### config.mk
export PLATFORM = asap7
export DESIGN_NAME = stage_id_pipe
export DESIGN_NICKNAME = d
export VERILOG_FILES = /design/src/rtl/stage_id_pipe.sv
export SDC_FILE = /design/constraint.sdc
export NUM_CORES = 2
export LEC_CHECK = 0
export BUFFER_PORTS_ARGS = -buffer_cell BUFx2_ASAP7_75t_R
export CORE_MARGIN = 1
export CORE_UTILIZATION = 60
export CORNER = BC
export CTS_CLUSTER_SIZE = 8
export DETAILED_ROUTE_END_ITERATION = 16
export PLACE_DENSITY = 0.8
export SLEW_MARGIN = 20
export SYNTH_ARGS = -nofsm -noshare
export SYNTH_HDL_FRONTEND = slang
export SYNTH_SLANG_ARGS = --single-unit
### constraint.sdc
# times in ps, capacitances in fF
create_clock -name CLK -period 250 [get_ports CLK]
set_input_delay 25 -clock CLK [delete_from_list [all_inputs] [get_ports CLK]]
set_output_delay 25 -clock CLK [all_outputs]
set_load 2 [all_outputs]
### src/rtl/stage_id_pipe.sv
// stage_id_pipe: instruction-decode stage with an internal register file,
// load-use / writeback-collision hazard detection, immediate extension, an
// ID/EX pipeline register and a RUN/HALTED state machine.
// Optional feature macro: STAGE_ID_BYPASS_EN (same-cycle writeback bypass).
//
// Control bundle produced by control_unit (bit positions):
//   [1:0] extender mode  [2] halt       [3] reg_write  [4] mem_read
//   [5]   mem_write      [6] alu_src    [7] reg_dst    [8] branch
//   [15:10] funct (R-type only); bits above 15 read as 0.

module control_unit #(
    parameter int CTRL_W = 16
) (
    input  logic [5:0]        opcode,
    input  logic [5:0]        funct,
    output logic [CTRL_W-1:0] ctrl
);
    localparam logic [15:0] EXT_ZERO    = 16'h0000;
    localparam logic [15:0] EXT_SIGN    = 16'h0001;
    localparam logic [15:0] EXT_UPPER   = 16'h0002;
    localparam logic [15:0] EXT_ZERO_B  = 16'h0003;
    localparam logic [15:0] F_HALT      = 16'h0004;
    localparam logic [15:0] F_REG_WRITE = 16'h0008;
    localparam logic [15:0] F_MEM_READ  = 16'h0010;
    localparam logic [15:0] F_MEM_WRITE = 16'h0020;
    localparam logic [15:0] F_ALU_SRC   = 16'h0040;
    localparam logic [15:0] F_REG_DST   = 16'h0080;
    localparam logic [15:0] F_BRANCH    = 16'h0100;

    logic [15:0] bundle;

    // Decode the opcode (and funct for R-type) into the control bundle
    always_comb begin
        // NOTE: a default assignment first means every path drives the signal, so no latch is inferred.
        bundle = '0;
        case (opcode)
            6'h00:   bundle = {funct, 10'b0} | F_REG_WRITE | F_REG_DST;                // R-type
            6'h08:   bundle = EXT_SIGN   | F_REG_WRITE | F_ALU_SRC;                   // addi
            6'h0B:   bundle = EXT_ZERO_B | F_REG_WRITE | F_ALU_SRC;                   // sltiu
            6'h0C,
            6'h0D:   bundle = EXT_ZERO   | F_REG_WRITE | F_ALU_SRC;                   // andi, ori
            6'h0F:   bundle = EXT_UPPER  | F_REG_WRITE | F_ALU_SRC;                   // lui
            6'h23:   bundle = EXT_SIGN   | F_REG_WRITE | F_MEM_READ | F_ALU_SRC;      // lw
            6'h2B:   bundle = EXT_SIGN   | F_MEM_WRITE | F_ALU_SRC;                   // sw
            6'h04:   bundle = EXT_SIGN   | F_BRANCH;                                  // beq
            6'h3F:   bundle = F_HALT;                                                 // halt
            default: bundle = '0;
        endcase
    end

    assign ctrl = CTRL_W'(bundle);
endmodule

module stage_id_pipe #(
    parameter int WORD_W = 32,
    parameter int REG_AW = 5,
    parameter int CTRL_W = 16
) (
    input  logic              CLK,
    input  logic              nRST,
    input  logic              ifid_valid,
    input  logic [31:0]       ifid_instr,
    input  logic [WORD_W-1:0] ifid_npc,
    output logic              ifid_ready,
    input  logic              ex_ready,
    input  logic              flush,
    input  logic              ex_memread,
    input  logic [REG_AW-1:0] ex_rd,
    input  logic              wb_wen,
    input  logic [REG_AW-1:0] wb_wsel,
    input  logic [WORD_W-1:0] wb_wdat,
    input  logic              wb_jal,
    input  logic [WORD_W-1:0] wb_npc,
    output logic              idex_valid,
    output logic [31:0]       idex_instr,
    output logic [WORD_W-1:0] idex_npc,
    output logic [WORD_W-1:0] idex_rdat1,
    output logic [WORD_W-1:0] idex_rdat2,
    output logic [WORD_W-1:0] idex_imm,
    output logic [CTRL_W-1:0] idex_ctrl,
    output logic              halted,
    output logic [15:0]       stall_cnt
);
    localparam int NREGS = 2 ** REG_AW;

    typedef enum logic {RUN = 1'b0, HALTED = 1'b1} state_e;

    state_e state_q, state_d;

    logic [REG_AW-1:0] rs, rt;
    logic [CTRL_W-1:0] ctrl_dec;
    logic [15:0]       imm16;
    logic [WORD_W-1:0] imm_ext;
    logic [WORD_W-1:0] rdat1, rdat2;
    logic              wr_en;
    logic [WORD_W-1:0] wr_data;
    logic              load_use, collide, accept;

    logic [WORD_W-1:0] regs_q [NREGS];
    logic [WORD_W-1:0] regs_d [NREGS];

    logic              idex_valid_q, idex_valid_d;
    logic [31:0]       idex_instr_q, idex_instr_d;
    logic [WORD_W-1:0] idex_npc_q, idex_npc_d;
    logic [WORD_W-1:0] idex_rdat1_q, idex_rdat1_d;
    logic [WORD_W-1:0] idex_rdat2_q, idex_rdat2_d;
    logic [WORD_W-1:0] idex_imm_q, idex_imm_d;
    logic [CTRL_W-1:0] idex_ctrl_q, idex_ctrl_d;
    logic [15:0]       stall_cnt_q, stall_cnt_d;

    assign rs    = ifid_instr[21 +: REG_AW];
    assign rt    = ifid_instr[16 +: REG_AW];
    assign imm16 = ifid_instr[15:0];

    control_unit #(.CTRL_W(CTRL_W)) u_ctrl (
        .opcode (ifid_instr[31:26]),
        .funct  (ifid_instr[5:0]),
        .ctrl   (ctrl_dec)
    );

    // Writeback port: register 0 is never written, jal writes the return address
    assign wr_en   = wb_wen & (wb_wsel != '0);
    assign wr_data = wb_jal ? wb_npc : wb_wdat;

    // Register file next-state: copy, then overlay the writeback word
    always_comb begin
        for (int i = 0; i < NREGS; i++) regs_d[i] = regs_q[i];
        if (wr_en) regs_d[wb_wsel] = wr_data;
    end

    // Register file storage, cleared by reset
    always_ff @(posedge CLK or negedge nRST) begin
        // NOTE: the array is reset on purpose so r1..rN read 0 after reset; this forces flops rather than RAM.
        if (!nRST) begin
            for (int i = 0; i < NREGS; i++) regs_q[i] <= '0;
        end else begin
            for (int i = 0; i < NREGS; i++) regs_q[i] <= regs_d[i];
        end
    end

    // Operand read, optionally forwarding a coincident writeback
    always_comb begin
        rdat1 = regs_q[rs];
        rdat2 = regs_q[rt];
`ifdef STAGE_ID_BYPASS_EN
        if (wr_en && (wb_wsel == rs)) rdat1 = wr_data;
        if (wr_en && (wb_wsel == rt)) rdat2 = wr_data;
`endif
        if (rs == '0) rdat1 = '0;
        if (rt == '0) rdat2 = '0;
    end

`ifdef STAGE_ID_BYPASS_EN
    assign collide = 1'b0;
`else
    // Without bypass a coincident write costs one bubble; the stored value is read next cycle
    assign collide = ifid_valid & wr_en & ((wb_wsel == rs) | (wb_wsel == rt));
`endif

    assign load_use = ifid_valid & ex_memread & (ex_rd != '0) & ((ex_rd == rs) | (ex_rd == rt));
    assign accept   = ex_ready & ~load_use & ~collide;

    // Immediate extension selected by ctrl[1:0]
    always_comb begin
        case (ctrl_dec[1:0])
            2'd1:    imm_ext = {{(WORD_W-16){imm16[15]}}, imm16};
            2'd2:    imm_ext = {imm16, {(WORD_W-16){1'b0}}};
            default: imm_ext = {{(WORD_W-16){1'b0}}, imm16};
        endcase
    end

    // FSM state register
    always_ff @(posedge CLK or negedge nRST) begin
        // NOTE: sequential state uses non-blocking assignments so every flop samples pre-edge values.
        if (!nRST) state_q <= RUN;
        else       state_q <= state_d;
    end

    // FSM next state: enter HALTED when a valid halt is actually loaded (flush wins)
    always_comb begin
        state_d = state_q;
        if ((state_q == RUN) && !flush && accept && ifid_valid && ctrl_dec[2]) state_d = HALTED;
    end

    // FSM outputs
    always_comb begin
        ifid_ready = 1'b0;
        halted     = 1'b0;
        case (state_q)
            RUN:     ifid_ready = flush | accept;
            HALTED:  halted = 1'b1;
            default: ifid_ready = 1'b0;
        endcase
    end

    // ID/EX next state: flush, then EX backpressure, then bubble, then load
    always_comb begin
        idex_valid_d = idex_valid_q;
        idex_instr_d = idex_instr_q;
        idex_npc_d   = idex_npc_q;
        idex_rdat1_d = idex_rdat1_q;
        idex_rdat2_d = idex_rdat2_q;
        idex_imm_d   = idex_imm_q;
        idex_ctrl_d  = idex_ctrl_q;
        if ((state_q == HALTED) || flush) begin
            idex_valid_d = 1'b0;
        end else if (ex_ready) begin
            if (load_use || collide) begin
                idex_valid_d = 1'b0;
            end else begin
                idex_valid_d = ifid_valid;
                idex_instr_d = ifid_instr;
                idex_npc_d   = ifid_npc;
                idex_rdat1_d = rdat1;
                idex_rdat2_d = rdat2;
                idex_imm_d   = imm_ext;
                idex_ctrl_d  = ctrl_dec;
            end
        end
    end

    // Saturating count of RUN cycles where a valid instruction was refused
    always_comb begin
        stall_cnt_d = stall_cnt_q;
        if ((state_q == RUN) && ifid_valid && !flush && !ifid_ready && (stall_cnt_q != 16'hFFFF))
            stall_cnt_d = stall_cnt_q + 16'd1;
    end

    // ID/EX register and stall counter
    always_ff @(posedge CLK or negedge nRST) begin
        if (!nRST) begin
            idex_valid_q <= 1'b0;
            idex_instr_q <= '0;
            idex_npc_q   <= '0;
            idex_rdat1_q <= '0;
            idex_rdat2_q <= '0;
            idex_imm_q   <= '0;
            idex_ctrl_q  <= '0;
            stall_cnt_q  <= '0;
        end else begin
            idex_valid_q <= idex_valid_d;
            idex_instr_q <= idex_instr_d;
            idex_npc_q   <= idex_npc_d;
            idex_rdat1_q <= idex_rdat1_d;
            idex_rdat2_q <= idex_rdat2_d;
            idex_imm_q   <= idex_imm_d;
            idex_ctrl_q  <= idex_ctrl_d;
            stall_cnt_q  <= stall_cnt_d;
        end
    end

    assign idex_valid = idex_valid_q;
    assign idex_instr = idex_instr_q;
    assign idex_npc   = idex_npc_q;
    assign idex_rdat1 = idex_rdat1_q;
    assign idex_rdat2 = idex_rdat2_q;
    assign idex_imm   = idex_imm_q;
    assign idex_ctrl  = idex_ctrl_q;
    assign stall_cnt  = stall_cnt_q;
endmodule

# --- Word-level counts from Yosys, hierarchy flattened ---
# Index checks and enable logic that the tools add are counted.
op_classes:
  n_bitwise: 19
  mul: 0
  n_div: 0
  mux: 19
  shift: 0
  n_eq_ne: 16
  n_lt_le_gt_ge: 4
  addsub: 1
  reduce_logical: 21
ops:
  columns: ["operator", "count"]
  rows:
  - ["1024-bit bitwise mux", 1]
  - ["32-bit binary-select mux with 5-bit select", 2]
  - ["32-bit 2-to-1 mux", 8]
  - ["32-bit demux with 5-bit select", 1]
  - ["16-bit case mux with 9 select lines", 1]
  - ["32-bit case mux with 2 select lines", 1]
  - ["6-bit by 4-bit equality test with 1-bit output (second input constant)", 5]
  - ["5-bit equality test", 4]
  - ["6-bit equality test (second input constant)", 3]
  - ["6-bit >= comparator (second input constant)", 3]
  - ["5-bit inverter with 6-bit output", 3]
  - ["16-bit by 1-bit adder with 16-bit output (second input constant)", 1]
  - ["16-bit inequality test (second input constant)", 1]
  - ["5-bit logical NOT", 2]
  - ["5-bit nonzero test", 2]
  - ["1-bit logical AND", 9]
  - ["1-bit bitwise AND", 8]
  - ["6-bit by 3-bit equality test with 1-bit output (second input constant)", 1]
  - ["6-bit logical NOT", 1]
  - ["6-bit by 1-bit less-than comparator with 1-bit output (second input constant)", 1]
  - ["1-bit 2-to-1 mux", 5]
  - ["1-bit inverter", 5]
  - ["1-bit OR", 3]
  - ["3-bit AND reduction", 1]
  - ["6 further kinds", 8]
totals:
  latchBits: 0
  memories: 0
  output_inout_bits: 195
  input_bits: 146
  word_cells: 121
  register_bits: 1218
  mem_bits_ro: 0
  mem_bits_rw: 0

# --- Longest topological paths before layout ---
depth:
  word_depth: 11
  ltp_mapped: 11
  depth_no_buf: 6

# --- Cells and area by module ---
# Synthesis repeated with hierarchy kept, for this count alone.
hier_totals:
  hier_cells: 7890
  area_unflattened_um2: 1049.818
modules_own_cells:
  columns: ["module", "seq_area_each_um2", "area_each_um2", "n_inst", "cells_per_inst"]
  rows:
  - ["stage_id_pipe", 449.589, 1045.153, 1, 7849]
  - ["control_unit", 0.000, 4.666, 1, 41]

# --- Least setup slack after synthesis ---
# OpenSTA, ideal clock, no wires.
synth_path:
  kind: "flip-flop to flip-flop"
  start: "register stall_cnt_q[0] (netlist: stall_cnt[0])"
  end: "register stall_cnt_q[0] (netlist: stall_cnt[0])"
  slack_ps: 13.1
  t_required_ps: 234.6
  synth_period_minus_slack_ps: 236.9
  setup_ps: 15.4
  n_path_buf: 1
  t_arrival_ps: 221.6
  path_stages_with_launch: 8
  path_cell_list: "DFFASRHQNx1 -> OR4x1 -> OR3x2 -> OR4x1 -> NAND2x1 -> BUFx3 -> OR2x2 -> XNOR2x1"
synth_via:
  elab_chain_len: 2
  elab_cells_between_ends: 3
  cone_classes: "add/sub (1); eq/ne (1); reduce/logical (1)"
synth_rtl:
  columns: ["element", "line", "rtl"]
  rows:
  - ["from (decl)", "109", "logic [15:0] stall_cnt_q, stall_cnt_d;"]
  - ["from (signal assigned)", "248", "stall_cnt_q <= stall_cnt_d;"]
  - ["parallel branches: the longest is 2 deep, another holds 16-bit by 1-bit adder with 16-bit output", null, null]
# Several ways; the timed one is not identified.
# A chain may end at the register's enable or synchronous reset.

# --- Final worst setup path ---
layout_path:
  start: "register state_q"
  end: "register idex_imm_q[0] (netlist: idex_imm[0])"
layout_via:
  elab_chain_len: 3
layout_rtl:
  columns: ["element", "line", "rtl"]
  rows:
  - ["from (decl)", "88", "state_e state_q, state_d;"]
  - ["from (signal assigned)", "176", "else state_q <= state_d;"]
  - ["1-bit logical OR", "205", "if ((state_q == HALTED) || flush) begin"]
  - ["1-bit inverter (no source line)", null, null]
  - ["3-bit AND reduction (no source line)", null, null]
  - ["to (signal assigned)", "246", "idex_imm_q <= idex_imm_d;"]
  - ["to (decl)", "107", "logic [WORD_W-1:0] idex_imm_q, idex_imm_d;"]
# No other way between the ends.

==> impl_summary.txt <==
----------------------------------------------------
[Outcome]
  Outcome ... finished clean

[Clock network]
  TritonCTS clock tree ... done
  Clock latency reported for the late side of the worst-skew pair ... 98 ps
  CTS Buffer Depth ... 3
  Post-CTS setup buffer count ... 0
  Sink Count ... 1185
  Maximum level of the CTS H-tree ... 4
  Clock slew at reported path FFs ... 8 ps
  Cts bufs inserted ... 166
  CTS Root Cell ... BUFx8

[Global routing]
  All-layer global routing usage ... between 20% and 30%
  First-pass GRT wire length ... 50500 um
  Maximum number of pins on one net before global-route repair ... 110
  Via count of the first global-routing pass ... 78100
  GRT overflow ... 0

[Synth]
  Sequential share of the synthesized area ... 42.2%
  Main combinational cell family by area after synthesis ... compound AO/OA/AOI/OAI gates
  Post-synthesis share of cell area spent on xor and xnor gates ... 0.520%
  Syn avg cell area ... roughly 0.13 um^2
  Post-synth top area cell ... DFFASRHQNx1
  Fraction of the mapped netlist area in adder cells ... 0%
  Synthesis-stage register bit count ... 1185
  Top cells by area in the synthesized netlist ... DFFASRHQNx1 (42%), NAND2x1 (14%), OA21x2 (11%)
  Share of the synthesized area in compound gates (AO/OA/AOI/OAI) ... 29.4%
  Post-Syn Area ... 1060 um^2
  Area share of and/or/nand/nor cells after synthesis ... a little under a fifth
  Fraction of post-synthesis cell area in the top cell type by area ... 42.2%
  Number of library cell types mapped by synthesis ... 41
  Count of warnings emitted by yosys ... 1
  Number of instances in the synthesized netlist ... 7984

[Worst setup path]
  Kind of launch point of the worst setup path ... register
  Type of the setup path with the least slack ... reg2reg
  Worst-path maximum fanout ... 29
  Critical path arrival ... 326 ps
  Critical path required time ... 329 ps
  Setup crit end kind ... register

[Routing]
  Count of vias placed by the detailed router ... 91400
  Number of antenna-violating nets in the routed design ... 0
  First-pass iteration count of the detailed router ... 5
  Routed WL ... 35800 um
  Average via count per standard cell ... 8.81
  Residual DRC count ... 0
  Violation count after the first detailed-route iteration ... 3258
  Detailed-route wire length per cell ... ~3.4 um

[Timing]
  Smallest setup slack after layout ... between 3 and 4 ps
  Final hold slack ... 7.82 ps
  Final cycle utilization of the critical path ... 98.6%
  Worst Max-Slew Pin Slew ... 160 ps
  Total count of max-transition violations in the final report ... 0
  Max frequency ... about 4000 MHz
  Number of failing setup endpoints in the final timing report ... 0
  Final hold vios ... 0
  Setup TNS ... 0 ps
  Worst clock skew ... 11.7 ps
  Setup repair after global routing missed its margin ... no
  Fin crit period ... 247 ps
  Relative slew slack ... around half

[Floorplan]
  Vert. Die Dim ... 44.1 um
  Full die area ... between 1500 and 2000 um^2
  Starting density of the core ... 60.4%
  Core area ... 1760 um^2
  Number of top-level pins ... 341
  Die X-Extent ... 44.1 um
  Std-Cell Rows ... 155

[Min path]
  Hold Path Class ... in2reg

[Layout]
  Antenna diode instance count ... 0
  Signed area change from the synthesized netlist to the final layout ... 17.8%
  Final layout net count ... 10100
  Number of fill cells in the layout ... between 8000 and 9000
  Share of cells above drive strength 1 ... about 40%
  Combined flip-flop and latch cell area ... 449 um^2
  Area of all placed cells without fillers ... 1250 um^2
  Multi-input gate area ... 522 um^2

[Placed design]
  Half-perimeter wire length after detailed placement ... 23100 um
  GP Congestion ... 0.649
  Cell area reported after detailed placement ... between 1000 and 1500 um^2
  Count of buffers from port buffering ... between 300 and 400
  Post-Place Setup Slack ... -1.83 ps

[Power and ir drop]
  Cell area power density ... 22200 nW/um^2
  Share of power burned in registers ... 36.0%
  Fraction of power spent switching nets ... 30.8%
  Worst vdd ir ... ~9.9 mV
  Power Internal ... 0.0193 W
  Net switching power ... between 0.008 and 0.009 W
  Combinational cell fraction of total power ... 29.4%
  Leakage component of the power ... 698 nW
  Clock power frac ... 34.6%

[Run]
  Maximum Capacitance Violations ... 0

----------------------------------------------------
[registers in the layout (all words and copies together) (netlist names)]
signal / count
regs_q: 992
idex_imm: 32
idex_instr: 32
idex_npc: 32
idex_rdat1: 32
idex_rdat2: 32
stall_cnt: 16
idex_ctrl: 15
idex_valid: 1
state_q: 1
[cell usage after synthesis]
master / number
AND2x2: 191
AND3x1: 85
AND3x2: 2
AND4x1: 1
AND5x1: 4
AO21x1: 588
AO221x1: 34
AO22x1: 1
AO31x2: 9
AO32x1: 75
AO33x2: 27
AOI21x1: 49
AOI22x1: 1
BUFx12f: 2
BUFx2: 712
BUFx3: 51
BUFx4f: 14
BUFx5: 2
BUFx6f: 8
DFFASRHQNx1: 1185
INVx1: 758
INVx2: 1
NAND2x1: 1718
NAND3x1: 21
NOR2x1: 42
NOR2x2: 1
OA211x2: 792
OA21x2: 1162
OA22x2: 15
OA31x2: 6
OA33x2: 65
OAI21x1: 102
OR2x2: 16
OR3x1: 182
OR3x2: 1
OR4x1: 21
OR5x1: 4
TIEHIx1: 1
TIELOx1: 1
XNOR2x1: 5
XNOR2x2: 29
[final cells by class]
cell class,count,share of cell area [%]
tie cells,1186,4.14
inverters,759,2.66
clock inverters,10,0.187
clock buffers,172,4.37
flip-flops and latches,1185,35.9
multi-input cells,5249,41.7
well taps,388,0.903
repair buffers,1434,10.2
[final timing paths]
kind | from | end | slack [ps] | cells after the start
setup / recovery | state_q | idex_imm[0] | 3 | 8
hold / removal | wb_npc[25] | regs_q[537] | 8 | 5
setup reg to reg | state_q | idex_imm[0] | 3 | 8
hold reg to reg | idex_imm[17] | idex_imm[17] | 41 | 1
max in group asynchronous | nRST | regs_q[232] | 71 | 8
min in group asynchronous | nRST | idex_rdat1[26] | 22 | 7
[power by group through the flow]
stage	Sequential (W)	Combinational, W	Clock [W]
CTS	0.0100	0.00801	0.00956
floorplan	0.00989	0.00650	0
finish	0.0100	0.00819	0.00963
detailed placement	0.0101	0.00775	0
global placement	0.0101	0.00764	0
global route	0.0101	0.00842	0.00985
[per-layer routing]
layer  routed length (um)  track usage (%)
M2                   8880             46.1
M3                  16900             42.6
M7                     23            0.116
M5                   1730             6.24
M6                    112            0.173
M4                   8100             10.4
[cell usage in the layout, fill, tap and decap left out, types with 5 or more instances in the layout]
cell type	instances
DFFASRHQNx1	1185
BUFx8	6
OR4x1	18
XNOR2x2	29
OA22x2	15
AO21x1	588
NAND2x1	1705
OA33x2	65
OA31x2	6
NOR2x1	42
AO221x1	34
BUFx16f	171
OAI21x1	102
OA21x2	1162
BUFx3	363
AND3x1	77
AND3x2	8
INVx8	5
AO32x1	75
TIEHIx1	1185
AOI21x1	49
INVx1	754
XNOR2x1	5
OR2x2	16
NAND2x2	13
BUFx6f	213
BUFx2	848
AO33x2	27
NAND3x1	20
OA211x2	792
AO31x2	9
OR3x1	182
AND2x2	191
BUFx24	5
[critical path, cell delays in order (launching register included)]
cell         delay (ps)
DFFASRHQNx1          47
AND3x2               33
AND3x4               26
BUFx6f               19
BUFx3                26
AND3x1               20
BUFx2                14
AO21x1               12
BUFx2                14
[through the flow]
stage	power [W]	instances	util (%)
finish	0.0279	10400	71.2
global route	0.0284	10400	71.2
CTS	0.0276	10400	71.2
detailed placement	0.0178	9688	65.8
global placement	0.0177	9688	65.8
floorplan	0.0164	9168	-
[kinds of logic after synthesis]
| group | count (synthesis) |
|---|---|
| other | 2 |
| flip-flops | 1185 |
| AO/OA/AOI/OAI | 2926 |
| buffers and inverters | 1548 |
| XOR/XNOR | 34 |
| AND/OR/NAND/NOR | 2289 |
[what timing repair did]
action | in CTS | in global routing
setup endpoints to repair | 0 | 28
endpoints found under the hold margin | 1502 | 0
hold buffers | 513 | 0
resized for setup | 0 | 1
Note: power is estimated with default switching activity, not from simulation.
